Note: the PDK is modified. The flow below ran on IHP SG13G2 with a modified .lib file, in which the cells' delays, pin capacitances and power were randomly rescaled. The results are therefore not those of the original IHP SG13G2. The other PDK files (.lef, .gds, wire RC) are unchanged.

### src/rtl/piso_pkg.sv
// Shared types and constants for the parallel-in serial-out serializer.
// Holds the FSM state encoding and the default word width.
package piso_pkg;

  localparam int PISO_WIDTH_DEF = 8;

  typedef enum logic {
    IDLE  = 1'b0,
    SHIFT = 1'b1
  } state_t;

endpackage

### src/rtl/piso_bit_counter.sv
// Down-counter with load, enable and zero flag.
// Load always presets to WIDTH-1, the index of the last bit of a word.
module piso_bit_counter
  import piso_pkg::*;
#(
  parameter int WIDTH = PISO_WIDTH_DEF,
  localparam int CW = $clog2(WIDTH)
) (
  input  logic clk,
  input  logic rst,
  input  logic load,
  input  logic en,
  output logic zero
);

  logic [CW-1:0] cnt_q;
  logic [CW-1:0] cnt_d;

  always_comb begin
    cnt_d = cnt_q;
    if (load) begin
      cnt_d = CW'(WIDTH - 1);
    end else if (en) begin
      cnt_d = cnt_q - CW'(1);
    end
  end

  always_ff @(posedge clk) begin
    if (!rst) begin
      cnt_q <= '0;
    end else begin
      cnt_q <= cnt_d;
    end
  end

  assign zero = (cnt_q == '0);

endmodule

### src/rtl/piso_serializer.sv
// Parallel-in serial-out serializer with valid/ready on both sides.
// Back-to-back words stream with no bubble when the next word is waiting.
module piso_serializer
  import piso_pkg::*;
#(
  parameter int WIDTH = PISO_WIDTH_DEF
) (
  input  logic             clk,
  input  logic             rst,
  input  logic [WIDTH-1:0] p_data,
  input  logic             p_valid,
  output logic             p_ready,
  input  logic             lsb_first,
  output logic             s_data,
  output logic             s_valid,
  input  logic             s_ready,
  output logic             s_last,
  output logic             busy
);

  state_t           state_q;
  state_t           state_d;
  logic [WIDTH-1:0] shift_q;
  logic [WIDTH-1:0] shift_d;
  logic             mode_q;
  logic             mode_d;

  logic cnt_zero;
  logic in_shift;
  logic beat;
  logic load;

  // Outputs are gated by rst so they read 0 while reset is asserted.
  assign in_shift = rst && (state_q == SHIFT);
  assign s_valid  = in_shift;
  assign busy     = in_shift;
  assign s_last   = in_shift && cnt_zero;
  assign s_data   = in_shift &&
                    (mode_q ? shift_q[0] : shift_q[WIDTH-1]);

  assign beat    = s_valid && s_ready;
  assign p_ready = rst &&
                   ((state_q == IDLE) || (s_ready && s_last));
  assign load    = p_valid && p_ready;

  always_comb begin
    state_d = state_q;
    shift_d = shift_q;
    mode_d  = mode_q;
    if (load) begin
      shift_d = p_data;
      mode_d  = lsb_first;
      state_d = SHIFT;
    end else if (beat) begin
      shift_d = mode_q ? (shift_q >> 1) : (shift_q << 1);
      if (cnt_zero) begin
        state_d = IDLE;
      end
    end
  end

  always_ff @(posedge clk) begin
    if (!rst) begin
      state_q <= IDLE;
      shift_q <= '0;
      mode_q  <= 1'b0;
    end else begin
      state_q <= state_d;
      shift_q <= shift_d;
      mode_q  <= mode_d;
    end
  end

  piso_bit_counter #(
    .WIDTH (WIDTH)
  ) u_cnt (
    .clk  (clk),
    .rst  (rst),
    .load (load),
    .en   (beat && !load),
    .zero (cnt_zero)
  );

endmodule

### config.mk
export PLATFORM = ihp-sg13g2
export DESIGN_NAME = piso_serializer
export DESIGN_NICKNAME = d
export VERILOG_FILES = /design/src/rtl/piso_pkg.sv /design/src/rtl/piso_bit_counter.sv /design/src/rtl/piso_serializer.sv
export SDC_FILE = /design/constraint.sdc
export NUM_CORES = 1
export LEC_CHECK = 0
export BUFFER_PORTS_ARGS = -buffer_cell sg13g2_buf_2
export CORE_AREA = 20 20 83 86
export CTS_BUF_LIST = sg13g2_buf_2 sg13g2_buf_4 sg13g2_buf_8
export CTS_CLUSTER_DIAMETER = 50
export DETAILED_ROUTE_END_ITERATION = 10
export DIE_AREA = 0 0 103 106
export GPL_ROUTABILITY_DRIVEN = 0
export LIB_FILES = /design/modified/sg13g2_stdcell_typ_1p20V_25C.lib
export PLACE_DENSITY = 0.73
export SYNTH_ARGS = -nofsm -noshare
export SYNTH_HDL_FRONTEND = slang
export SYNTH_SLANG_ARGS = --single-unit
### constraint.sdc
create_clock -name clk -period 0.9 [get_ports clk]
set_input_delay 0.18 -clock clk [delete_from_list [all_inputs] [get_ports clk]]
set_output_delay 0.18 -clock clk [all_outputs]
set_load 0.02 [all_outputs]
### ihp-sg13g2_excerpts/config.mk
# Some lines of ihp-sg13g2/config.mk
# The design's config.mk overrides what is set with ?=.
export DONT_USE_CELLS += \
sg13g2_lgcp_1 \
sg13g2_sighold \
sg13g2_slgcp_1 \
sg13g2_dfrbp_2
export IO_PLACER_V ?= Metal2
export IO_PLACER_H ?= Metal3
export MIN_ROUTING_LAYER    ?= Metal2
export MAX_ROUTING_LAYER    ?= Metal5
### ihp-sg13g2_excerpts/tech.lef
# Some lines of ihp-sg13g2/lef/sg13g2_tech.lef
LAYER Metal1
  TYPE ROUTING ;
  DIRECTION HORIZONTAL ;
  PITCH 0.42 ;
  WIDTH 0.16 ;
END Metal1
LAYER Metal2
  TYPE ROUTING ;
  DIRECTION VERTICAL ;
  PITCH 0.48 ;
  WIDTH 0.20 ;
END Metal2
LAYER Metal3
  TYPE ROUTING ;
  DIRECTION HORIZONTAL ;
  PITCH 0.42 ;
  WIDTH 0.20 ;
END Metal3
LAYER Metal4
  TYPE ROUTING ;
  DIRECTION VERTICAL ;
  PITCH 0.48 ;
  WIDTH 0.20 ;
END Metal4
LAYER Metal5
  TYPE ROUTING ;
  DIRECTION HORIZONTAL ;
  PITCH 0.42 ;
  WIDTH 0.20 ;
END Metal5
# Some lines of ihp-sg13g2/lef/sg13g2_stdcell.lef
SITE CoreSite
  CLASS CORE ;
  SIZE 0.48 BY 3.78 ;
END CoreSite
### ihp-sg13g2_excerpts/setRC.tcl
# Some lines of ihp-sg13g2/setRC.tcl
# kohm/um and pF/um, for estimates until the routed wires are extracted.
set_layer_rc -layer Metal2 -resistance 2.53519E-03 -capacitance 1.69121E-04
set_layer_rc -layer Metal3 -resistance 1.54329E-03 -capacitance 1.82832E-04
set_layer_rc -layer Metal4 -resistance 6.31424E-04 -capacitance 1.66454E-04
set_layer_rc -layer Metal5 -resistance 6.84051E-04 -capacitance 8.57431E-05
set_wire_rc -signal -resistance 2.07259E-03 -capacitance 1.73072E-04
set_wire_rc -clock -resistance 2.48603E-03 -capacitance 1.44812E-04
### ihp-sg13g2_excerpts/modified/cells.lib
/* modified .lib (not the original values) */
/* Excerpt of the modified library that the flow read. Cells: for some kinds of gate, the type with
   the most instances after synthesis (run 1). It also covers part of the worst setup path after
   layout (run 1). Delay tables are given for some arcs of that path, cut to the rows and columns
   near its slews and loads. Further tables are examples, with their first few index points only.
   Everything else is left out. */
/* /design/modified/sg13g2_stdcell_typ_1p20V_25C.lib (modified) */
library (sg13g2_stdcell_typ_1p20V_25C) {
  delay_model : table_lookup;
  capacitive_load_unit (1,pf);
  leakage_power_unit : "1pW";
  time_unit : "1ns";
  voltage_unit : "1V";
  input_threshold_pct_fall : 50;
  input_threshold_pct_rise : 50;
  nom_voltage : 1.2;
  output_threshold_pct_fall : 50;
  output_threshold_pct_rise : 50;
  slew_lower_threshold_pct_fall : 20;
  slew_lower_threshold_pct_rise : 20;
  slew_upper_threshold_pct_fall : 80;
  slew_upper_threshold_pct_rise : 80;
  power_lut_template (POWER_7x7ds1) {
    variable_1 : input_transition_time;
    variable_2 : total_output_net_capacitance;
  }
  lu_table_template (TIMING_DELAY_7x7ds1) {
    variable_1 : input_net_transition;
    variable_2 : total_output_net_capacitance;
  }
  power_lut_template (passive_POWER_7x1ds1) {
    variable_1 : input_transition_time;
  }
  cell (sg13g2_a21oi_1) {
    area : 9.072;
    cell_leakage_power : 48.0803;
    pin (Y) {
      direction : "output";
      function : "!((A1*A2)+B1)";
      timing () {
        related_pin : "A1";
        timing_sense : negative_unate;
        timing_type : combinational;
        cell_rise (TIMING_DELAY_7x7ds1) {
          index_1 ("0.0186, 0.0966, 0.174");
          index_2 ("0.001, 0.0234, 0.039");
          values ( \
            "0.0530085, 0.201934, 0.303672", \
            "0.082092, 0.238613, 0.340829", \
            "0.0980124, 0.269451, 0.372968" \
          );
        }
      }
    }
    pin (A1) {
      direction : "input";
      capacitance : 0.00355643;
    }
    pin (A2) {
      direction : "input";
      capacitance : 0.0035984;
    }
    pin (B1) {
      direction : "input";
      capacitance : 0.00339638;
    }
  }
  cell (sg13g2_and2_1) {
    area : 9.072;
    cell_leakage_power : 101.831;
    pin (X) {
      direction : "output";
      function : "(A*B)";
      timing () {
        related_pin : "B";
        timing_sense : positive_unate;
        timing_type : combinational;
        cell_rise (TIMING_DELAY_7x7ds1) {
          index_1 ("0.0186, 0.0966");
          index_2 ("0.001, 0.0234, 0.039");
          values ( \
            "0.0687385, 0.135516, 0.177798", \
            "0.0987285, 0.166272, 0.208608" \
          );
        }
      }
    }
    pin (A) {
      direction : "input";
      capacitance : 0.0031782;
    }
    pin (B) {
      direction : "input";
      capacitance : 0.00317015;
    }
  }
  cell (sg13g2_buf_1) {
    area : 7.2576;
    pin (X) {
      direction : "output";
      function : "A";
      timing () {
        related_pin : "A";
        timing_sense : positive_unate;
        timing_type : combinational;
        cell_rise (TIMING_DELAY_7x7ds1) {
          index_1 ("0.0966, 0.174, 0.3294");
          index_2 ("0.001, 0.0234");
          values ( \
            "0.113675, 0.204442", \
            "0.14219, 0.233967", \
            "0.182084, 0.277704" \
          );
        }
      }
    }
    pin (A) {
      direction : "input";
      capacitance : 0.00230866;
    }
  }
  cell (sg13g2_buf_8) {
    area : 23.5872;
    cell_leakage_power : 554.152;
    pin (X) {
      direction : "output";
      function : "A";
      timing () {
        related_pin : "A";
        timing_sense : positive_unate;
        timing_type : combinational;
        cell_rise (TIMING_DELAY_7x7ds1) {
          index_1 ("0.0186, 0.0966");
          index_2 ("0.001, 0.1872");
          values ( \
            "0.0765424, 0.176334", \
            "0.12834, 0.229742" \
          );
        }
      }
    }
    pin (A) {
      direction : "input";
      capacitance : 0.0087371;
    }
  }
  cell (sg13g2_dfrbpq_1) {
    area : 48.9888;
    cell_leakage_power : 285.889;
    pin (Q) {
      direction : "output";
      function : "IQ";
    }
    pin (CLK) {
      direction : "input";
      capacitance : 0.00310204;
      internal_power () {
        rise_power (passive_POWER_7x1ds1) {
          index_1 ("0.0186, 0.0966");
          values ( \
            "0.0127038, 0.0122596" \
          );
        }
      }
    }
    pin (D) {
      direction : "input";
      capacitance : 0.00158997;
    }
    pin (RESET_B) {
      direction : "input";
      capacitance : 0.00569706;
    }
    ff (IQ,IQN) {
      clear : "RESET_B'";
      clocked_on : "CLK";
      next_state : "D";
    }
  }
  cell (sg13g2_dfrbpq_2) {
    area : 50.8032;
    pin (Q) {
      direction : "output";
      function : "IQ";
      timing () {
        related_pin : "CLK";
        timing_sense : non_unate;
        timing_type : rising_edge;
        cell_fall (TIMING_DELAY_7x7ds1) {
          index_1 ("0.0186, 0.0966, 0.174");
          index_2 ("0.001, 0.0468, 0.078");
          values ( \
            "0.140109, 0.192502, 0.221952", \
            "0.171673, 0.224006, 0.253488", \
            "0.192938, 0.245267, 0.274751" \
          );
        }
      }
    }
    pin (CLK) {
      direction : "input";
      capacitance : 0.00311255;
    }
    pin (D) {
      direction : "input";
      capacitance : 0.00159407;
    }
    pin (RESET_B) {
      direction : "input";
      capacitance : 0.00574641;
    }
    ff (IQ,IQN) {
      clear : "RESET_B'";
      clocked_on : "CLK";
      next_state : "D";
    }
  }
  cell (sg13g2_inv_1) {
    area : 5.4432;
    cell_leakage_power : 28.3514;
    pin (Y) {
      direction : "output";
      function : "!(A)";
      timing () {
        related_pin : "A";
        timing_sense : negative_unate;
        timing_type : combinational;
        cell_rise (TIMING_DELAY_7x7ds1) {
          index_1 ("0.0186, 0.0966, 0.174");
          index_2 ("0.001, 0.0234, 0.039");
          values ( \
            "0.0261172, 0.107819, 0.162734", \
            "0.0505884, 0.161771, 0.218874", \
            "0.0628133, 0.204508, 0.268271" \
          );
        }
      }
    }
    pin (A) {
      direction : "input";
      capacitance : 0.0029248;
    }
  }
  cell (sg13g2_mux2_1) {
    area : 18.144;
    cell_leakage_power : 214.315;
    pin (X) {
      direction : "output";
      function : "(!S*A0)+(S*A1)";
      timing () {
        related_pin : "A0";
        timing_sense : positive_unate;
        timing_type : combinational;
        cell_rise (TIMING_DELAY_7x7ds1) {
          index_1 ("0.0186, 0.0966");
          index_2 ("0.001, 0.0234, 0.039");
          values ( \
            "0.0855388, 0.162, 0.210062", \
            "0.12399, 0.200812, 0.248977" \
          );
        }
      }
      internal_power () {
        related_pin : "S";
        rise_power (POWER_7x7ds1) {
          index_1 ("0.0186, 0.0966, 0.174");
          index_2 ("0.001, 0.0234, 0.039");
          values ( \
            "0.0143413, 0.0149426, 0.0149861", \
            "0.014197, 0.0147678, 0.0148601", \
            "0.0141477, 0.0146067, 0.014704" \
          );
        }
      }
    }
    pin (A0) {
      direction : "input";
      capacitance : 0.00305861;
    }
    pin (A1) {
      direction : "input";
      capacitance : 0.00317307;
    }
    pin (S) {
      direction : "input";
      capacitance : 0.00555534;
    }
  }
  cell (sg13g2_nand3_1) {
    area : 9.072;
    cell_leakage_power : 65.3886;
    pin (Y) {
      direction : "output";
      function : "!(A*B*C)";
      timing () {
        related_pin : "A";
        timing_sense : negative_unate;
        timing_type : combinational;
        cell_rise (TIMING_DELAY_7x7ds1) {
          index_1 ("0.0186, 0.0966");
          index_2 ("0.001, 0.0234");
          values ( \
            "0.0309985, 0.108159", \
            "0.059646, 0.160165" \
          );
        }
      }
    }
    pin (A) {
      direction : "input";
      capacitance : 0.00305256;
    }
    pin (B) {
      direction : "input";
      capacitance : 0.00319006;
    }
    pin (C) {
      direction : "input";
      capacitance : 0.00315792;
    }
  }
  cell (sg13g2_nor3_1) {
    area : 9.072;
    cell_leakage_power : 42.7878;
    pin (Y) {
      direction : "output";
      function : "!(A+B+C)";
    }
    pin (A) {
      direction : "input";
      capacitance : 0.00310131;
    }
    pin (B) {
      direction : "input";
      capacitance : 0.00311293;
    }
    pin (C) {
      direction : "input";
      capacitance : 0.00298572;
    }
  }
  cell (sg13g2_nor3_2) {
    area : 16.3296;
    pin (Y) {
      direction : "output";
      function : "!(A+B+C)";
      timing () {
        related_pin : "A";
        timing_sense : negative_unate;
        timing_type : combinational;
        cell_rise (TIMING_DELAY_7x7ds1) {
          index_1 ("0.0186, 0.0966");
          index_2 ("0.001, 0.0468, 0.078");
          values ( \
            "0.0872755, 0.343141, 0.514786", \
            "0.118613, 0.377339, 0.549605" \
          );
        }
      }
    }
    pin (A) {
      direction : "input";
      capacitance : 0.00593248;
    }
    pin (B) {
      direction : "input";
      capacitance : 0.00592435;
    }
    pin (C) {
      direction : "input";
      capacitance : 0.00573901;
    }
  }
  cell (sg13g2_o21ai_1) {
    area : 9.072;
    cell_leakage_power : 105.111;
    pin (Y) {
      direction : "output";
      function : "!((A1+A2)*B1)";
      timing () {
        related_pin : "A1";
        timing_sense : negative_unate;
        timing_type : combinational;
        cell_rise (TIMING_DELAY_7x7ds1) {
          index_1 ("0.0186, 0.0966");
          index_2 ("0.001, 0.0234, 0.039");
          values ( \
            "0.0581521, 0.194555, 0.287956", \
            "0.082953, 0.222748, 0.316395" \
          );
        }
      }
      internal_power () {
        related_pin : "B1";
        rise_power (POWER_7x7ds1) {
          index_1 ("0.0186, 0.0966");
          index_2 ("0.001, 0.0234, 0.039");
          values ( \
            "0.00179519, 0.00233957, 0.00233149", \
            "0.00163261, 0.00208938, 0.00213069" \
          );
        }
      }
    }
    pin (A1) {
      direction : "input";
      capacitance : 0.00407958;
    }
    pin (A2) {
      direction : "input";
      capacitance : 0.00404213;
    }
    pin (B1) {
      direction : "input";
      capacitance : 0.00388365;
    }
  }
  cell (sg13g2_tiehi) {
    area : 7.2576;
    cell_leakage_power : 50.5175;
    pin (L_HI) {
      direction : "output";
      function : "1";
    }
  }
  cell (sg13g2_xnor2_1) {
    area : 14.5152;
    cell_leakage_power : 105.174;
    pin (Y) {
      direction : "output";
      function : "!(A^B)";
      timing () {
        related_pin : "A";
        timing_sense : non_unate;
        timing_type : combinational;
        cell_rise (TIMING_DELAY_7x7ds1) {
          index_1 ("0.0186, 0.0966");
          index_2 ("0.001, 0.0234");
          values ( \
            "0.0571159, 0.195736", \
            "0.0860347, 0.229512" \
          );
        }
      }
    }
    pin (A) {
      direction : "input";
      capacitance : 0.00573423;
    }
    pin (B) {
      direction : "input";
      capacitance : 0.00519008;
    }
  }
}
(results with the modified .lib)
### After elaboration in Yosys (flattened, before gate mapping)

Index checks and enable logic that the tools add are counted.

* flip-flop bits (word level): 13
* bits of input ports: 13
* logic and storage cells: 30

* add/subtract/negate cells: 1
* muxes and demuxes: 9
* bitwise logic cells: 1
* reduce and logical (&&, ||, !) cells: 15

Operators with widths (number)
* $mux W8: 3
* $logic_and A1 B1 Y1: 8
* $mux W3: 2
* $reduce_bool A2 Y1: 3
* $mux W1: 4
* $logic_not A3 Y1: 1
* $sub A3 B1 Y3 const B: 1
* $reduce_and A2 Y1: 1
* $logic_not A1 Y1: 1
* $logic_or A1 B1 Y1: 1
* $not A1 Y1: 1

### Longest topological paths before layout

Gate-level depths: netlist (run 1).

* word-level depth: 10
* gate-level depth with buffers: 6

### Modules after synthesis

From an unflattened synthesis (run 1), not the netlist that was laid out.

* cells, all modules: 85
* area total of the unflattened synthesis: 1351.5 sq um

Modules (own cells, without submodules)
* piso_serializer: times used 1, cells an instance 67, area an instance 1059.3 sq um
* piso_bit_counter: times used 1, cells an instance 18, area an instance 292.1 sq um

### Worst setup path before layout (run 1)

Ideal clock, no wire load.

* path kind: register -> register
* start point: register u_cnt.cnt_q[0]
* end point: register mode_q
* library setup time: 100 ps
* arrival: 865 ps
* required time: 800 ps
* path slack: -64 ps
* cell stages (with the launch flop): 6
* path buffers: 1
* period minus slack after synthesis: 964 ps
* path through: dfrbpq_1 nor3_2 a21o_2 buf_8 nand2_2 mux2_1

* cells in the longest elaborated chain, start to end: 6

RTL lines
* from (decl): RTL line piso_bit_counter.sv:16 `logic [CW-1:0] cnt_q;`
* from (signal assigned): RTL line piso_bit_counter.sv:32 `cnt_q <= cnt_d;`
* $logic_not A3 Y1: RTL line piso_bit_counter.sv:36 `assign zero = (cnt_q == '0);`
* $logic_and A1 B1 Y1: RTL line piso_serializer.sv:37 `assign s_last = in_shift && cnt_zero;`
* $logic_and A1 B1 Y1: RTL line piso_serializer.sv:43 `((state_q == IDLE) || (s_ready && s_last));`
* $logic_or A1 B1 Y1: RTL line piso_serializer.sv:43
* $logic_and A1 B1 Y1: RTL line piso_serializer.sv:42 `assign p_ready = rst &&`
* $logic_and A1 B1 Y1: RTL line piso_serializer.sv:44 `assign load = p_valid && p_ready;`
* to (signal assigned): RTL line piso_serializer.sv:70 `mode_q <= mode_d;`
* to (decl): RTL line piso_serializer.sv:25 `logic mode_q;`

Every way passes these cells.
A chain may end at the register's enable or synchronous reset.

### Worst setup path in the final report (run 1)

* start point: register u_cnt.cnt_q[1]
* end point: output port s_last

* cells in the longest elaborated chain, start to end: 2

RTL lines
* $logic_not A3 Y1: RTL line piso_bit_counter.sv:36
* $logic_and A1 B1 Y1: RTL line piso_serializer.sv:37
* to (decl): RTL line piso_serializer.sv:17 `output logic s_last,`

Every way passes these cells.

### Use of the excerpt's cells after synthesis (run 1)

Instances and area
* mux2_1: number 14, total area 254.0 sq um
* dfrbpq_1: number 13, total area 636.9 sq um
* o21ai_1: number 9, total area 81.6 sq um
* a21oi_1: number 7, total area 63.5 sq um
* nand3_1: number 7, total area 63.5 sq um
* nor3_1: number 5, total area 45.4 sq um
* and2_1: number 4, total area 36.3 sq um
* inv_1: number 4, total area 21.8 sq um
* buf_8: number 3, total area 70.8 sq um
* nor3_2: number 2, total area 32.7 sq um
* xnor2_1: number 2, total area 29.0 sq um
* buf_1: number 2, total area 14.5 sq um
* tiehi: number 1, total area 7.3 sq um
* other types (9): number 14, total area 150.6 sq um
* total: number 87, total area 1507.8 sq um

### Worst setup path after layout (run 1), arc by arc

Extracted parasitics: loads include the wires, and delays are computed at the effective capacitance, not at the whole load.

* path kind: register -> output
* launch clock arrival: 0.2353 ns

Arc by arc
* dfrbpq_2: pins CLK -> Q, transitions rise -> fall, input wire delay 0.0000 ns, input slew 0.1001 ns, output load 0.0102 pF, cell delay 0.1831 ns
* nor3_2: pins A -> Y, transitions fall -> rise, input wire delay 0.0001 ns, input slew 0.0246 ns, output load 0.0143 pF, cell delay 0.1638 ns
* buf_1: pins A -> X, transitions rise -> rise, input wire delay 0.0001 ns, input slew 0.1522 ns, output load 0.0059 pF, cell delay 0.1540 ns
* and2_1: pins B -> X, transitions rise -> rise, input wire delay 0.0001 ns, input slew 0.0516 ns, output load 0.0110 pF, cell delay 0.1112 ns
* buf_8: pins A -> X, transitions rise -> rise, input wire delay 0.0001 ns, input slew 0.0558 ns, output load 0.0243 pF, cell delay 0.1137 ns

* arrival: 0.9618 ns
* required time: 0.7200 ns
* path slack: -0.2418 ns

(results with the modified .lib)
==> results of run 1 <==
registers in the layout, indices dropped and copies added (netlist names):
signal       cells
shift_q          8
mode_q           1
u_cnt.cnt_q      3
state_q          1
per-layer routing:
layer / up-vias / global-route usage [%] / wire (µm)
Metal1: 412 / - / -
Metal2: 316 / 10.7 / 1670
Metal3: 13 / 6.06 / 1250
Metal4: 0 / 0 / 54
Metal5: - / 0 / 0
layout by cell type, fill, tap and decap left out, drive strengths merged:
master / n
xnor2: 2
a21oi: 8
tiehi: 13
o21ai: 9
nand2: 3
a21o: 1
xor2: 1
buf: 49
a221oi: 2
nand3: 7
inv: 5
nor2: 4
and2: 4
dfrbpq: 13
nor3: 7
mux2: 14
synth_stat cells, drive strengths merged:
| cell type | n |
|---|---|
| and2 | 4 |
| nand3 | 7 |
| a21o | 1 |
| nor2 | 4 |
| o21ai | 9 |
| tiehi | 1 |
| dfrbpq | 13 |
| nor3 | 7 |
| buf | 7 |
| xor2 | 1 |
| a221oi | 2 |
| nand2 | 3 |
| a21oi | 8 |
| inv | 4 |
| mux2 | 14 |
| xnor2 | 2 |
worst max-delay path, cell delays in order, from the launching register on:
cell and delay, ns:
dfrbpq_2 0.18, nor3_2 0.16, buf_1 0.15, and2_1 0.11, buf_8 0.11
cell families after synthesis:
| logic type | synth area share [%] |
|---|---|
| AOI/OAI and AO/OA | 13.5 |
| xor gates and xnor gates | 2.89 |
| buffers and inverters | 8.66 |
| DFF | 42.2 |
| muxes | 16.8 |
| other | 0.481 |
| and+or+nand+nor | 15.4 |
how the worst max path moves through the flow:
stage / slack, ns / start / depth (start not counted) / to
floorplan: -0.05 / rst / 6 / u_cnt.cnt_q[2]
global route: -0.32 / u_cnt.cnt_q[2] / 6 / shift_q[3]
detailed placement: -0.20 / rst / 6 / s_last
CTS: -0.26 / u_cnt.cnt_q[1] / 4 / s_last
global placement: -0.15 / rst / 6 / s_data
finish: -0.24 / u_cnt.cnt_q[1] / 4 / s_last
power groups by stage:
stage / clock, µW / sequential [µW] / combinational, µW
floorplan: 0 / 984 / 178
CTS: 210 / 966 / 284
global route: 229 / 969 / 314
global placement: 0 / 988 / 249
detailed placement: 0 / 990 / 255
finish: 198 / 966 / 291
cell type report:
cell class	instances	area share (%)
multi-input cells	62	36.9
flip-flops and latches	13	31.6
repair buffers	46	23.7
tie cells	13	4.62
inverters	4	1.60
clock buffers	3	1.33
clock inverters	1	0.267
repair_timing:
| item | 4_1_cts | 5_1_grt |
|---|---|---|
| cloned | 0 | 0 |
| gates resized for setup | 12 | 2 |
| pin swaps | 14 | 1 |
| setup buffers | 6 | 1 |
| setup endpoints to repair | 17 | 18 |
through the flow:
step	utilization (%)	std cells	setup WS, ns
after floorplan	-	99	-0.0455
after global placement	49.8	131	-0.146
after detailed placement	49.8	131	-0.200
after CTS	53.7	141	-0.257
after global routing	54.1	142	-0.317
final	54.1	142	-0.242
==> flow_summary.toml, run 1 <==
[outcome]
status = "finished with violations"
violations = "setup timing"

[timing]
layout_min_cycle_time_ns = 1.14
drv_fanout = 0
rsz0062_at_grt = "yes"
worst_slack_ns = -0.242
setup_viol = 18
max-slew-margin-rel_pct = 93.2
hold_viol = 0
max_freq_mhz = 876
holdWs_ns = 0.134
fin_skew_ns = 0.0137
tightest_slew_ns = 0.170
finalMaxSlewViolations = 0
tns_ns = -2.60
period_share_pct = 127

[clock_network]
root_buffer = "buf_2"
cts_hold_buf = 0
clkLatencyLatePin_ns = 0.25
htree_levels = 1
clk_pin_slew_ns = 0.12
cts_tree = "done"
clock-sinks = 13
numCtsBuffers = 3
ctsLongestPathBuffers = 2

[synth]
synth-seq-cells = 13
synthesis.area_um2 = 1510
synth.distinct_cells = 22
seq_area_frac_synth_pct = 42.2
synth_top_area_share_pct = 42.2
avgSynthCellArea_um2 = 17.3
yosys.area.top_type = "dfrbpq_1"
yosys-top-cells-area = "dfrbpq_1 42%, mux2_1 17%, o21ai_1 5.4%, buf_8 4.7%, a21oi_1 4.2%"
ys_warn_count = 1
syn-instance-count = 87

[floorplan]
dieHeight_um = 106
initial_core_util_pct = 40.0
n_tap_cell = 0
coreArea_um2 = 3770
die_area_um2 = 10900
core.rowCount = 16
ioPinCount = 18
die_w_um = 103

[grt]
grt_pass1_vias = 771
grt_pass1_wl_um = 4850
grt-ovfl-total = 0
grt_util_all_layers_pct = 4.01
grt_max_degree = 9
antenna_found_initial = 0

[worst_setup_path]
worstPathArrival_ns = 0.96
r2r-start = "u_cnt.cnt_q[1]"
end_kind = "primary output"
startpoint_type = "register"
r2r_slack_ns = -0.20
critPathKind = "register to primary output"
cp_data_required_time_ns = 0.72
reg2reg_depth = 6
crit_fanout = 3
reg2reg_to = "shift_q[3]"

[detailed_routing]
vias_per_cell = 5.22
antenna_left = 0
routed_wl_um = 2970
dr_total_vias = 741
wl_per_cell_um = 20.9
dr.pass1.iters = 4
drtIter0Drc = 48
drt_drc_violations_left = 0

[pwr]
clkPwrFrac_pct = 13.6
swShare_pct = 18.6
p_int_uw = 1180
ir_worst_vdd_mv = 4.01
p_comb_share_pct = 20.0
seq_power_share_pct = 66.4
total_power_uw = 1460
cellLeakagePower_uw = 0.102
p_per_area_nw_per_um2 = 713
power_switching_uw = 271

[finish]
multi_input_area_um2 = 753
drive_above_1_share_pct = 33.1
num_antenna_cells = 0
area_delta_synth_final_pct = 35.4
regArea_um2 = 644
final_area_um2 = 2040
final.fill_count = 209
fin_nets = 156

[worst_hold_path]
holdPathStages = 3
worstHoldEndpoint = "shift_q[5]"
hold_class = "input port to register"
min_from = "p_data[5]"

[run]
drv_cap = 0

[place]
placed_cell_area_um2 = 1880
portBuffers = 17
hpwl_um = 2370
Note: power is estimated with default switching activity, not from simulation.
==> run 2: changes to the inputs <==
--- a/config.mk
+++ b/config.mk
@@ -5,6 +5,7 @@
 export SDC_FILE = /design/constraint.sdc
 export NUM_CORES = 1
 export LEC_CHECK = 0
+export ABC_AREA = 1
 export BUFFER_PORTS_ARGS = -buffer_cell sg13g2_buf_2
 export CORE_AREA = 20 20 83 86
 export CTS_BUF_LIST = sg13g2_buf_2 sg13g2_buf_4 sg13g2_buf_8
(results with the modified .lib)
==> run 2 against run 1 <==
Die area is the same. The run still ends with setup timing unresolved. Non-clock buffer count up 3. Synthesized cell count is 39% higher. Routed wire length rose by 24%. Largest power group unchanged. Clock power increased by 8%. Highest routed layer unchanged. Critical path type unchanged. First-iteration DRC count up 88%. Area after synthesis is 0.36% higher.
==> flow_summary.toml, run 2 <==
[worst_setup_path]
r2r_slack_ns = -0.42
cpMaxStageDelayCell = "dfrbpq_1"
crit_family = "buffers and inverters"
worstPathArrival_ns = 1.17
reg2reg_to = "shift_q[1]"
end_kind = "primary output"
startpoint_type = "register"
crit_fanout = 3
cpPeakStageDelay_ns = 0.20
crit_chain = "nand3_1 > o21ai_1 > buf_2 > nand2_2 > inv_2 > buf_8"
crit_buf_inv = 3
reg2reg_depth = 8
critPathKind = "register to primary output"
cp_data_required_time_ns = 0.72
r2r-start = "state_q"

[floorplan]
die_w_um = 103
core.rowCount = 16
initial_core_util_pct = 40.1
dieHeight_um = 106
n_tap_cell = 0
coreArea_um2 = 3770
ioPinCount = 18
die_area_um2 = 10900

[grt]
grt_pass1_wl_um = 5480
grt_util_all_layers_pct = 4.43
grt_pass1_vias = 942
grt_max_degree = 9
grt-ovfl-total = 0
antenna_found_initial = 0

[timing]
tightest_slew_ns = 0.219
rsz0062_at_grt = "yes"
max_freq_mhz = 740
fin_skew_ns = 0.00887
period_share_pct = 150
finalMaxSlewViolations = 0
layout_min_cycle_time_ns = 1.35
worst_slack_ns = -0.452
setup_viol = 18
drv_fanout = 0
holdWs_ns = 0.133
max-slew-margin-rel_pct = 91.2
hold_viol = 0

[synth]
avgSynthCellArea_um2 = 12.5
synth.distinct_cells = 13
yosysMostFrequentCell = "nand2_1"
yosys-top-cells-area = "dfrbpq_1 42%, nand2_1 12%, a21oi_1 7.8%, nand3_1 7.8%, o21ai_1 7.2%"
yosys.area.top_type = "dfrbpq_1"
synthFlopType = "dfrbpq_1"
seq_area_frac_synth_pct = 42.1
syn-instance-count = 121
synthTopCellsByCount = "24 x nand2_1, 17 x inv_1, 13 x a21oi_1, 13 x dfrbpq_1, 13 x nand3_1"
synth-seq-cells = 13
synth_top_area_share_pct = 42.1
synthesis.area_um2 = 1510
ys_warn_count = 1

[pwr]
cellLeakagePower_uw = 0.0939
p_per_area_nw_per_um2 = 666
ir_worst_vdd_mv = 7.63

[detailed_routing]
drtIter0Drc = 90
dr_total_vias = 993
vias_per_cell = 5.61
wl_metal4_um = 272
dr.pass1.iters = 4
wl_per_cell_um = 20.9
antenna_left = 0
wl_metal3_um = 1400
routed_wl_um = 3690
drt_drc_violations_left = 0
routedLengthmetal2_um = 2020

[finish]
mostFrequentLayoutCell = "buf_2"
area_delta_synth_final_pct = 43.8
largest_register = "shift_q"
reg_top3 = "shift_q x8, u_cnt.cnt_q x3"
fin_nets = 191
num_antenna_cells = 0
final_cell_mix = "24 x buf_2, 17 x buf_1, 16 x inv_1, 15 x nand2_1"
multi_input_area_um2 = 749
largest_reg_flops = 8
drive_above_1_share_pct = 27.7
final.fill_count = 210
final_util_pct = 57.6
regArea_um2 = 640

[worst_hold_path]
min_from = "lsb_first"
hold_class = "input port to register"
holdPathStages = 3
worstHoldEndpoint = "mode_q"

[clock_network]
clkLatencyLatePin_ns = 0.26
cts_tree = "done"
clk_pin_slew_ns = 0.12
numCtsBuffers = 3
root_buffer = "buf_2"
htree_levels = 1
clock-sinks = 13
ctsLongestPathBuffers = 2

[place]
portBuffers = 17
hpwl_um = 2550

[outcome]
status = "finished with violations"
violations = "setup timing"

[run]
drv_cap = 0
run 2: logic make-up after synthesis:
family                 count (synthesis)  synth area share [%]
flip-flops                            13                  42.1
XOR/XNOR                               1                 0.959
AO/OA/AOI/OAI                         25                  15.0
other                                  1                 0.480
buffers and inverters                 26                  10.4
AND/OR/NAND/NOR                       55                  31.1
run 2: stage by stage:
| stage | cell area (µm²) | cells | worst slack [ns] | total power [µW] | setup TNS, ns |
|---|---|---|---|---|---|
| floorplan | 1600 | 133 | -0.215 | 1110 | -2.36 |
| global placement | 1960 | 169 | -0.367 | 1200 | -4.67 |
| detailed placement | 1960 | 169 | -0.453 | 1200 | -5.93 |
| CTS | 2090 | 177 | -0.331 | 1410 | -4.41 |
| global route | 2180 | 177 | -0.558 | 1500 | -7.86 |
| finish | 2180 | 177 | -0.452 | 1450 | -6.21 |
run 2: worst min-delay path, delay by kind of cell:
family / cells / cell delay (ns)
buffers and inverters: 1 / 0.08
AO/OA/AOI/OAI: 2 / 0.11
run 2: routing by layer:
layer | part of all wire [%] | up-vias | GRT usage, %
Metal4 | 7.4 | 0 | 0
Metal5 | 0 | - | 0
Metal2 | 55 | 447 | 12.9
Metal3 | 38 | 43 | 5.92
Metal1 | - | 503 | -
run 2: worst max-delay path by stage:
stage | startpoint | to | slack (ns) | cells after the start
after floorplan | rst | shift_q[0] | -0.22 | 7
after detailed placement | rst | shift_q[3] | -0.45 | 8
after global placement | rst | shift_q[6] | -0.37 | 8
after CTS | u_cnt.cnt_q[2] | shift_q[6] | -0.33 | 8
after global routing | state_q | p_ready | -0.56 | 6
final | state_q | p_ready | -0.45 | 6
run 2: power breakdown:
group	total (µW)	internal, µW	switching [µW]
logic	271	135	136
clock network	213	74.3	139
registers	964	945	19.1
total	1450	1150	294
run 2: layout make-up:
class	instances	area share, %
Clock buffer	3	1.25
Timing Repair Buffer	49	25.7
Sequential cell	13	29.4
Clock inverter	1	0.250
Inverter	17	4.59
Tie cell	13	4.34
Multi-Input combinational cell	81	34.4
run 2: repair_timing:
action                     in CTS  in global routing
resized for setup              12                 18
gates cloned                    0                  0
pin swaps                       3                  9
setup endpoints to repair      18                 18
hold buffers                    0                  0
setup buffers                   4                  1
==> run 3: changes to the inputs <==
--- a/config.mk
+++ b/config.mk
@@ -5,13 +5,12 @@
 export SDC_FILE = /design/constraint.sdc
 export NUM_CORES = 1
 export LEC_CHECK = 0
-export ABC_AREA = 1
 export BUFFER_PORTS_ARGS = -buffer_cell sg13g2_buf_2
-export CORE_AREA = 20 20 83 86
+export CORE_AREA = 18 18 81 84
 export CTS_BUF_LIST = sg13g2_buf_2 sg13g2_buf_4 sg13g2_buf_8
-export CTS_CLUSTER_DIAMETER = 50
+export CTS_CLUSTER_DIAMETER = 150
 export DETAILED_ROUTE_END_ITERATION = 10
-export DIE_AREA = 0 0 103 106
+export DIE_AREA = 0 0 99 102
 export GPL_ROUTABILITY_DRIVEN = 0
 export LIB_FILES = /design/modified/sg13g2_stdcell_typ_1p20V_25C.lib
 export PLACE_DENSITY = 0.73
(results with the modified .lib)
==> run 3 against run 2 <==
Global-route usage grew 0.19 points. Combinational power grew 9.2%. Critical path type is now register to register. Flip-flop and latch count is the same. The flow still finishes with violations (setup timing).
==> flow_summary.toml, run 3 (synthesis results as in run 1) <==
[outcome]
status = "finished with violations"
violations = "setup timing"

[worst_setup_path]
crit_chain = "nor3_2 > buf_1 > a21o_2 > buf_1 > nand3_1 > a21oi_1"
cp-startpoint = "u_cnt.cnt_q[2]"
cpPeakStageDelay_ns = 0.21
cpMaxStageDelayCell = "a21o_2"
end_kind = "register"
crit_fanout = 8
worstPathArrival_ns = 1.38
critPathKind = "register to register"
cp_data_required_time_ns = 1.06
startpoint_type = "register"
r2r-start = "u_cnt.cnt_q[2]"
crit_top_cell = "buf_1"

[pwr]
p_per_area_nw_per_um2 = 721
p_int_uw = 1180
cellLeakagePower_uw = 0.115
p_comb_share_pct = 20.2
swShare_pct = 19.4
ir_worst_vdd_mv = 5.02
clkPwrFrac_pct = 14.1
power_switching_uw = 284
seq_power_share_pct = 65.7

[finish]
area_delta_synth_final_pct = 34.7
fin_nets = 157
reg_top3 = "shift_q x8, u_cnt.cnt_q x3"
mostFrequentLayoutCell = "buf_2"
final.fill_count = 230
final_area_um2 = 2030
num_antenna_cells = 0
final_util_pct = 50.6
drive_above_1_share_pct = 30.1
largest_register = "shift_q"
final_cell_mix = "22 x buf_2, 20 x buf_1, 14 x mux2_1, 13 x tiehi, 12 x dfrbpq_1"
largest_reg_flops = 8

[detailed_routing]
dr.pass1.iters = 4
vias_per_cell = 5.57
dr_total_vias = 796
antenna_left = 0
drtIter0Drc = 93
drt_drc_violations_left = 0
wl_per_cell_um = 22.0
routed_wl_um = 3140

[grt]
grt_pass1_vias = 844
grt_max_degree = 9
grt_util_all_layers_pct = 4.62
grt-ovfl-total = 0
grt_pass1_wl_um = 5090
antenna_found_initial = 0

[timing]
fin_skew_ns = 0.00858
worst_slack_ns = -0.323
drv_fanout = 0
hold_viol = 0
layout_min_cycle_time_ns = 1.22
rsz0062_at_grt = "yes"
max-slew-margin-rel_pct = 92.6
finalMaxSlewViolations = 0
tightest_slew_ns = 0.187
setup_viol = 18
period_share_pct = 136
max_freq_mhz = 818

[clock_network]
cts_tree = "done"
root_buffer = "buf_2"
ctsLongestPathBuffers = 2
clock-sinks = 13
numCtsBuffers = 3
clk_pin_slew_ns = 0.12
cts_hold_buf = 0
clkLatencyLatePin_ns = 0.26
htree_levels = 1

[place]
hpwl_um = 2350
portBuffers = 17
placed_cell_area_um2 = 1870

[floorplan]
initial_core_util_pct = 37.6
ioPinCount = 18
die_area_um2 = 10100
die_w_um = 99
coreArea_um2 = 4010
n_tap_cell = 0
core.rowCount = 17
dieHeight_um = 102

[run]
drv_cap = 0

[worst_hold_path]
hold_class = "input port to register"
min_from = "p_data[3]"
run 3: cell type report:
cell class                      instances  area (µm²)  share of cell area (%)
Multi-Input combinational cell         62         760                    37.4
Timing Repair Buffer                   47         479                    23.6
Inverter                                4        25.4                    1.25
Clock buffer                            3        27.2                    1.34
Tie cell                               13        94.3                    4.65
Clock inverter                          1        5.44                   0.268
Sequential cell                        13         639                    31.5
run 3: final timing paths:
check | to | cells past startpoint | slack (ns)
worst min-delay path | shift_q[3] | 3 | 0.12
worst max-delay path | shift_q[5] | 6 | -0.32
worst max register to register | shift_q[5] | 6 | -0.32
worst min register to register | shift_q[7] | 2 | 0.40
run 3: power by group through the flow:
| stage | logic, µW | registers [µW] | clock network [µW] |
|---|---|---|---|
| CTS | 271 | 961 | 214 |
| global route | 319 | 964 | 242 |
| floorplan | 178 | 984 | 0 |
| global placement | 243 | 987 | 0 |
| detailed placement | 251 | 988 | 0 |
| finish | 296 | 962 | 206 |
run 3: worst max-delay path, delay by kind of cell (launching register included):
| kind | cells | cell delay (ns) |
|---|---|---|
| compound gates | 2 | 0.32 |
| buf+inv | 2 | 0.32 |
| flops | 1 | 0.18 |
| simple gates | 2 | 0.30 |
run 3: routing by layer:
layer | global-route usage [%] | part of all wire, % | wire length [µm]
Metal2 | 12.4 | 54 | 1690
Metal3 | 6.58 | 42 | 1310
Metal4 | 0.141 | 4.4 | 139
Metal5 | 0 | 0 | 0
run 3: per-stage QoR:
| stage | worst slack [ns] | setup TNS (ns) | power (µW) | hold slack [ns] | cells |
|---|---|---|---|---|---|
| after floorplan | -0.0455 | -0.126 | 1160 | 0.262 | 99 |
| after global placement | -0.163 | -1.95 | 1230 | 0.363 | 132 |
| after detailed placement | -0.176 | -2.30 | 1240 | 0.373 | 132 |
| after CTS | -0.285 | -3.42 | 1450 | 0.113 | 141 |
| after global routing | -0.392 | -5.65 | 1520 | 0.0985 | 143 |
| final | -0.323 | -4.36 | 1460 | 0.123 | 143 |
run 3: timing repair:
item | 4_1_cts | 5_1_grt
gates resized for setup | 7 | 4
pin swaps | 14 | 8
setup buffers | 5 | 2
cloned | 0 | 0
endpoints found under the setup margin | 17 | 18
